**config.mk**
```make
export PLATFORM = asap7
export DESIGN_NAME = fetch_decode_stage
export DESIGN_NICKNAME = d
export VERILOG_FILES = /design/src/rtl/core_pkg.sv /design/src/rtl/pc_reg.sv /design/src/rtl/fetch_decode_stage.sv
export SDC_FILE = /design/constraint.sdc
export NUM_CORES = 1
export LEC_CHECK = 0
export BUFFER_PORTS_ARGS = -buffer_cell BUFx2_ASAP7_75t_R
export CAP_MARGIN = 20
export CELL_PAD_IN_SITES_DETAIL_PLACEMENT = 1
export CELL_PAD_IN_SITES_GLOBAL_PLACEMENT = 1
export CORE_UTILIZATION = 40
export CORNER = WC
export DETAILED_ROUTE_END_ITERATION = 7
export MAX_ROUTING_LAYER = M5
export PLACE_DENSITY_LB_ADDON = 0.1
export SKIP_LAST_GASP = 1
export SLEW_MARGIN = 10
export SYNTH_ARGS = -nofsm -noshare
export SYNTH_HDL_FRONTEND = slang
export SYNTH_SLANG_ARGS = --single-unit
```
**constraint.sdc**
```tcl
# times in ps, capacitances in fF
create_clock -name clk -period 610 [get_ports clk]
set_clock_uncertainty 15 [all_clocks]
set_input_delay 30.5 -clock clk [delete_from_list [all_inputs] [get_ports clk]]
set_output_delay 30.5 -clock clk [all_outputs]
set_load 10 [all_outputs]
```
**src/rtl/core_pkg.sv**
```systemverilog
`default_nettype none
// +----------------------------------------------------------------------+
// | core_pkg                                                             |
// | Shared constants and pipeline-register types for the RV32I core.     |
// | Revision: 1.0 - initial release                                      |
// +----------------------------------------------------------------------+
package core_pkg;

   localparam int              XLEN      = 32;
   localparam logic [XLEN-1:0] RESET_PC  = 32'h0000_0000;
   localparam logic [31:0]     NOP_INSTR = 32'h0000_0013;   // addi x0,x0,0

   // Contents of a fetch->decode style pipeline register; also reusable by DE/EX
   typedef struct packed {
      logic [31:0]     instr;
      logic [XLEN-1:0] pc;
      logic [XLEN-1:0] pcplus4;
      logic            valid;
   } if_de_t;

endpackage
`default_nettype wire

```
**src/rtl/pc_reg.sv**
```systemverilog
`default_nettype none
// +----------------------------------------------------------------------+
// | pc_reg                                                               |
// | Fetch program counter: redirect beats stall, otherwise advance by 4. |
// | Revision: 1.0 - initial release                                      |
// +----------------------------------------------------------------------+
module pc_reg #(
   parameter int              XLEN     = 32,
   parameter logic [XLEN-1:0] RESET_PC = '0
) (
   input  logic            clk,
   input  logic            rst_n,
   input  logic            i_stall,
   input  logic            i_redirect,
   input  logic [XLEN-1:0] i_target,
   output logic [XLEN-1:0] o_pc,
   output logic [XLEN-1:0] o_pc_plus4
);
   import core_pkg::*;

   logic [XLEN-1:0] r_pc;
   logic [XLEN-1:0] w_pc_plus4;
   logic            w_unused_target_lsbs;

   // Sequential successor wraps naturally at 2^XLEN
   assign w_pc_plus4 = r_pc + XLEN'(4);

   // Target is forced word-aligned, so its low bits are intentionally dropped
   assign w_unused_target_lsbs = ^i_target[1:0];

   // PC update: reset, then redirect (even while stalled), then hold, then +4
   always_ff @(posedge clk) begin
      if (!rst_n) begin
         r_pc <= RESET_PC;
      end else if (i_redirect) begin
         r_pc <= {i_target[XLEN-1:2], 2'b00};
      end else if (!i_stall) begin
         r_pc <= w_pc_plus4;
      end
   end

   assign o_pc       = r_pc;
   assign o_pc_plus4 = w_pc_plus4;

endmodule
`default_nettype wire

```
**src/rtl/fetch_decode_stage.sv**
```systemverilog
`default_nettype none
// +----------------------------------------------------------------------+
// | fetch_decode_stage                                                   |
// | Fetch PC, instruction-memory address and the IF/DE pipeline register.|
// | Revision: 1.0 - initial release                                      |
// +----------------------------------------------------------------------+
module fetch_decode_stage #(
   parameter int              XLEN      = 32,
   parameter logic [XLEN-1:0] RESET_PC  = 32'h0000_0000,
   parameter logic [31:0]     NOP_INSTR = 32'h0000_0013
) (
   input  logic            clk,
   input  logic            rst_n,
   input  logic            stall_f,
   input  logic            stall_d,
   input  logic            flush_d,
   input  logic            PCSrc_e,
   input  logic [XLEN-1:0] PCTarget_e,
   output logic [XLEN-1:0] imem_addr,
   input  logic [31:0]     imem_rdata,
   output logic [31:0]     Instr_de,
   output logic [24:0]     VecImm_de,
   output logic [XLEN-1:0] PC_de,
   output logic [XLEN-1:0] PCPlus4_de,
   output logic            valid_de
);
   import core_pkg::*;

   // The pipeline-register struct is sized by the package datapath width
   if (XLEN != core_pkg::XLEN) begin : g_xlen_check
      $error("fetch_decode_stage: XLEN must match core_pkg::XLEN");
   end

   localparam if_de_t c_bubble = '{instr: NOP_INSTR, pc: '0, pcplus4: '0, valid: 1'b0};

   logic [XLEN-1:0] w_pc_f;
   logic [XLEN-1:0] w_pc_plus4_f;
   if_de_t          r_if_de;

   pc_reg #(
      .XLEN     (XLEN),
      .RESET_PC (RESET_PC)
   ) u_pc_reg (
      .clk        (clk),
      .rst_n      (rst_n),
      .i_stall    (stall_f),
      .i_redirect (PCSrc_e),
      .i_target   (PCTarget_e),
      .o_pc       (w_pc_f),
      .o_pc_plus4 (w_pc_plus4_f)
   );

   // IF/DE register: reset/flush load a bubble, stall holds, else capture fetch
   always_ff @(posedge clk) begin
      if (!rst_n || flush_d) begin
         r_if_de <= c_bubble;
      end else if (!stall_d) begin
         r_if_de <= '{instr: imem_rdata, pc: w_pc_f, pcplus4: w_pc_plus4_f, valid: 1'b1};
      end
   end

   assign imem_addr  = w_pc_f;
   assign Instr_de   = r_if_de.instr;
   assign VecImm_de  = r_if_de.instr[31:7];
   assign PC_de      = r_if_de.pc;
   assign PCPlus4_de = r_if_de.pcplus4;
   assign valid_de   = r_if_de.valid;

endmodule
`default_nettype wire

```
==> results of run 1 <==
[cells in the final DEF (no fill, tap or decap), types with 2 or more instances in the layout]
| master | netlist | routed |
|---|---|---|
| BUFx2 | 144 | 365 |
| XNOR2x1 | 2 | 2 |
| NAND2x1 | 48 | 48 |
| AND2x2 | 33 | 33 |
| OR5x1 | 3 | 3 |
| NOR2x1 | 21 | 21 |
| OR3x1 | 30 | 30 |
| TIELOx1 | 1 | 6 |
| AND5x1 | 2 | 2 |
| AND4x1 | 2 | 2 |
| OR4x1 | 19 | 19 |
| BUFx10 | 0 | 22 |
| BUFx24 | 0 | 2 |
| OR2x2 | 39 | 39 |
| BUFx5 | 0 | 3 |
| AO32x1 | 7 | 7 |
| INVx2 | 0 | 2 |
| AND3x1 | 24 | 24 |
| XNOR2x2 | 9 | 9 |
| OA21x2 | 39 | 39 |
| AOI211x1 | 6 | 6 |
| AOI21x1 | 9 | 9 |
| DFFHQNx1 | 123 | 123 |
| AO21x1 | 39 | 39 |
| INVx3 | 0 | 2 |
| NOR3x1 | 4 | 4 |
| OA211x2 | 71 | 71 |
| OAI21x1 | 9 | 9 |
| OR4x2 | 2 | 2 |
| INVx1 | 128 | 126 |
[report_power, final]
part | leakage, nW | internal (mW) | total (mW) | switching (mW)
sequential | 331 | 0.198 | 0.205 | 0.00721
combinational | 1140 | 0.0439 | 0.116 | 0.0708
clock | 125 | 0.156 | 0.236 | 0.0801
total | 1600 | 0.397 | 0.557 | 0.158
[logic make-up after synthesis]
| group | after synthesis | synth area share [%] |
|---|---|---|
| compound gates | 184 | 21.1 |
| xor+xnor | 11 | 1.87 |
| buf+inv | 279 | 17.6 |
| simple gates | 230 | 21.9 |
| flops | 123 | 37.4 |
| other cells | 1 | 0.0456 |
[worst max-delay path: stages (launching register included)]
cell      delay (ps)
DFFHQNx1         102
OR4x2             98
OR4x2            121
OR3x1             79
NAND3x1           37
AND4x2            57
BUFx2             27
[stage by stage]
step                      hold slack [ps]  utilization (%)  instance area [um2]  total power, mW  cells
final                                5.46             50.9                  121            0.557   1194
after global routing                0.265             50.9                  121            0.571   1194
after CTS                            2.96             50.9                  121            0.560   1193
after detailed placement             58.0             44.0                  105            0.315   1021
after global placement               56.9             44.0                  105            0.314   1021
after floorplan                      25.6                -                 96.1            0.299    833
[worst paths after layout]
kind | from | slack, ps | endpoint | cells past startpoint
worst min register to register | Instr_de[4] | 83 | Instr_de[4] | 2
worst max-delay path | u_pc_reg.o_pc[3] | 50 | u_pc_reg.o_pc[24] | 6
worst min-delay path | PCTarget_e[19] | 5 | u_pc_reg.o_pc[19] | 5
worst max register to register | u_pc_reg.o_pc[3] | 50 | u_pc_reg.o_pc[24] | 6
[cell type report]
| cell class | instances | area (um2) | share of cell area (%) |
|---|---|---|---|
| multi-input cells | 425 | 43.0 | 35.6 |
| flip-flops and latches | 123 | 35.9 | 29.6 |
| clock buffers | 28 | 5.73 | 4.73 |
| repair buffers | 366 | 26.8 | 22.2 |
| clock inverters | 4 | 0.365 | 0.301 |
| tie cells | 6 | 0.262 | 0.217 |
| well taps | 114 | 3.32 | 2.75 |
| inverters | 128 | 5.63 | 4.65 |
[per-layer routing]
layer | vias up | GRT usage [%] | wire [um]
M7 | - | - | 0
M6 | 0 | - | 0
M5 | 0 | 2.59 | 99
M4 | 122 | 3.09 | 182
M3 | 376 | 21.9 | 1300
M2 | 4160 | 20.8 | 974
M1 | 3086 | - | -
[state kept, by name (all words and copies together) (netlist names)]
| register | cells |
|---|---|
| Instr_de | 32 |
| PCPlus4_de | 30 |
| PC_de | 30 |
| u_pc_reg.o_pc | 30 |
| valid_de | 1 |
[timing repair]
item                                   in CTS  in global routing
hold buffers                              140                  1
setup buffers                               0                  0
endpoints found under the hold margin      69                  1
==> flow_summary.toml, run 1 <==
[outcome]
status = "finished, final reports clean"

[sta]
rsz0062_at_grt = "false"
tns_ps = 0
final.setup.worst_slack_ps = 50.0
setup-violations-final = 0
max-slew-margin-rel_pct = 26.3
finalHoldViolCount = 0
worst_pin_slew_ps = 236
period_share_pct = 91.8
drv_slew = 0
layout_min_cycle_time_ps = 560
max_freq_mhz = 1790

[grt]
grt-ovfl-total = 0
grt_start_max_net_pins = 80
grt_pass1_wl_um = 3920
track_usage_pct = 13.0
grt_pass1_vias = 7873

[power]
cellPowerDensity_nw_per_um2 = 4600
ir_worst_vdd_mv = 1.65
p_leak_nw = 1600

[cells_and_area]
area_growth_pct = 26.3
nets = 1137
diodes = 0
final_layout_size_suffix_gt1_share_pct = 55.2
fillers = 1747

[routing]
drtAntennaViolNets = 0
vias_per_cell = 6.49
wire_per_inst_um = 2.14
wirelength_um = 2550
drt-pass1-iter-count = 3
drc = 0
routed-via-count = 7744
drtIter0Drc = 119

[placement]
dpl.hpwl_um = 1760
place_ws_ps = 82.5
routabilityCongestion = 0.558
numPortBuffers = 215

[hold_path]
min_path_type = "input port to flop"

[floorplanning]
die_x_um = 17.5
start_util_pct = 40.3
die_y_um = 17.5
io_pins = 224
dieArea_um2 = 306
core_um2 = 238
num_rows = 57

[setup_path]
cp-end-kind = "flop"
arrival_ps = 646
critPathRequiredTime_ps = 696
critPathKind = "flop to flop"
worstSetupStartpointType = "flop"
critical_path.max_fanout = 15

[clock_tree]
clock-root-buffer = "BUFx4"
clockBufferDepth = 2
cts-resized-gates = 0
cts_inserted_buffers = 17
cts_sinks = 123
path_clk_slew_ps = 22
clkLatencyLatePin_ps = 122
h-tree-depth = 4
cts_tree = "done"

[yosys]
synth_top_cell_by_area = "DFFHQNx1"
synth-main-ff-cell = "DFFHQNx1"
synth-warning-count = 1
netlist_instances = 828
avgSynthCellArea_um2 = 0.116
ys_seq_elements = 123
synthArstFlopShare_pct = 0
yosys-top-cells-area = "DFFHQNx1 (37%), BUFx2 (11%), OA211x2 (8.6%), INVx1 (5.8%), NAND2x1 (4.4%)"
ys_seq_area_share_pct = 37.4
syn-cell-area_um2 = 95.9
ys_types = 35
synth_top_area_share_pct = 37.4
synth.top_cells.by_count = "BUFx2 (144), INVx1 (128), DFFHQNx1 (123), OA211x2 (71), NAND2x1 (48)"
synth.most_common_cell = "BUFx2"

[job]
maxCapViolations = 0
(Power assumes the default switching activity.)
==> run 2: changes to the inputs <==
Settings changed: CORE_UTILIZATION 40 to 43.
Clock period 610 ps to 697 ps, I/O delays scaled along.
==> flow_summary.toml, run 2 (synthesis results as in run 1) <==
[sta]
drv_slew = 0
worst_pin_slew_ps = 262
max-slew-margin-rel_pct = 18.1
rsz0062_at_grt = "false"
max_freq_mhz = 1720
layout_min_cycle_time_ps = 583
finalHoldViolCount = 0
setup-violations-final = 0
tns_ps = 0
period_share_pct = 83.6

[setup_path]
r2r_start = "u_pc_reg.o_pc[2]"
r2r_slack_ps = 114
r2r_cells = 5
timing.critical_path.buf_inv = 0
cpPeakStageDelay_ps = 128
crit_top_cell = "OR4x2"
critPathRequiredTime_ps = 781
cp-end-kind = "flop"
arrival_ps = 667
cp.depth = 5
critPathKind = "flop to flop"
critical-path-slowest-cell = "OR4x2"
r2r-end = "u_pc_reg.o_pc[24]"
cp_cell_sequence = "OR4x2 > OR4x2 > OR3x1 > NAND3x1 > AND4x2"
cpLargestDelayFamily = "simple AND/OR/NAND/NOR gates"
critical_path.max_fanout = 15
worstSetupStartpointType = "flop"

[clock_tree]
postCtsSetupRepairBufs = 0
cts_sinks = 123
cts_tree = "done"
cts_inserted_buffers = 17
clkLatencyLatePin_ps = 124
clock-root-buffer = "BUFx4"
path_clk_slew_ps = 22
clockBufferDepth = 2
h-tree-depth = 4

[hold_path]
hold_depth = 4
worstHoldStart = "PCTarget_e[2]"
hold_end = "u_pc_reg.o_pc[2]"
min_path_type = "input port to flop"

[job]
maxCapViolations = 0

[cells_and_area]
diodes = 0
most-common-layout-cells = "BUFx2 (350), INVx1 (126), DFFHQNx1 (123)"
area_growth_pct = 25.6
layout_commonest_cell = "BUFx2"
final_layout_size_suffix_gt1_share_pct = 54.6
nets = 1124
final_area_um2 = 120
largest_reg_flops = 32

[routing]
drt-pass1-iter-count = 4
drtIter0Drc = 131
drc = 0
wire_per_inst_um = 2.16
drtAntennaViolNets = 0
routed-via-count = 7829
vias_per_cell = 6.66
wirelength_um = 2540

[grt]
track_usage_pct = 13.9
grt-ovfl-total = 0
grt_pass1_vias = 7911
grt_start_max_net_pins = 87
grt_pass1_wl_um = 3940

[floorplanning]
dieArea_um2 = 287
core_um2 = 221
start_util_pct = 43.3
io_pins = 224
die_x_um = 16.9
die_y_um = 16.9
num_rows = 55

[power]
cellPowerDensity_nw_per_um2 = 4170
p_leak_nw = 1590
ir_worst_vdd_mv = 1.45

[placement]
placed_cell_area_um2 = 104
numPortBuffers = 215
dpl.hpwl_um = 1720
routabilityCongestion = 0.565

[outcome]
status = "finished, final reports clean"
run 2: cell count changes in the layout (fill, tap and decap cells not counted), sizes merged:
cell  delta
BUF     -17
INV      +3
run 2: worst min-delay path: stages:
cell and delay (ps):
BUFx2 25, BUFx2 27, BUFx2 27, OA211x2 47
run 2: worst max path at each step:
stage                      from                end  slack, ps
6_report       u_pc_reg.o_pc[2]  u_pc_reg.o_pc[24]        114
5_1_grt        u_pc_reg.o_pc[2]  u_pc_reg.o_pc[24]        103
4_1_cts        u_pc_reg.o_pc[2]  u_pc_reg.o_pc[24]        118
3_5_place_dp   u_pc_reg.o_pc[2]  u_pc_reg.o_pc[24]        117
3_3_place_gp   u_pc_reg.o_pc[2]  u_pc_reg.o_pc[24]        124
2_1_floorplan  u_pc_reg.o_pc[2]     PCPlus4_de[23]        224
run 2: layout make-up:
type	instances	area, um2
well taps	110	3.21
clock inverters	7	0.671
clock buffers	24	5.88
multi-input cells	425	43.0
fillers	1722	101
repair buffers	353	25.9
tie cells	6	0.262
inverters	128	5.63
flip-flops and latches	123	35.9
run 2: timing repair:
action | in CTS | in global routing
gates resized for setup | 0 | 0
hold buffers | 132 | 2
endpoints found under the hold margin | 70 | 2
run 2: report_power, final:
part | total, mW | internal (mW) | switching [mW]
logic | 0.101 | 0.0377 | 0.0617
clock network | 0.221 | 0.147 | 0.0748
registers | 0.180 | 0.173 | 0.00651
run 2: routing by layer:
layer,up-vias,routed length (um),track usage [%],share of wire [%]
M7,-,0,-,0
M6,0,0,-,0
M5,0,118,3.40,4.6
M4,134,194,3.19,7.6
M3,424,1300,23.6,51
M2,4211,929,21.6,37
M1,3060,-,-,-
run 2: through the flow:
stage / power, mW / hold WS [ps] / utilization [%] / setup WS (ps) / std cells
3_5_place_dp: 0.275 / 60.7 / 47.0 / 117 / 1011
2_1_floorplan: 0.262 / 30.0 / - / 224 / 833
6_report: 0.502 / 5.77 / 54.4 / 114 / 1176
5_1_grt: 0.514 / 0.386 / 54.4 / 103 / 1176
4_1_cts: 0.503 / 0.142 / 54.4 / 118 / 1174
3_3_place_gp: 0.274 / 59.6 / 47.0 / 124 / 1011
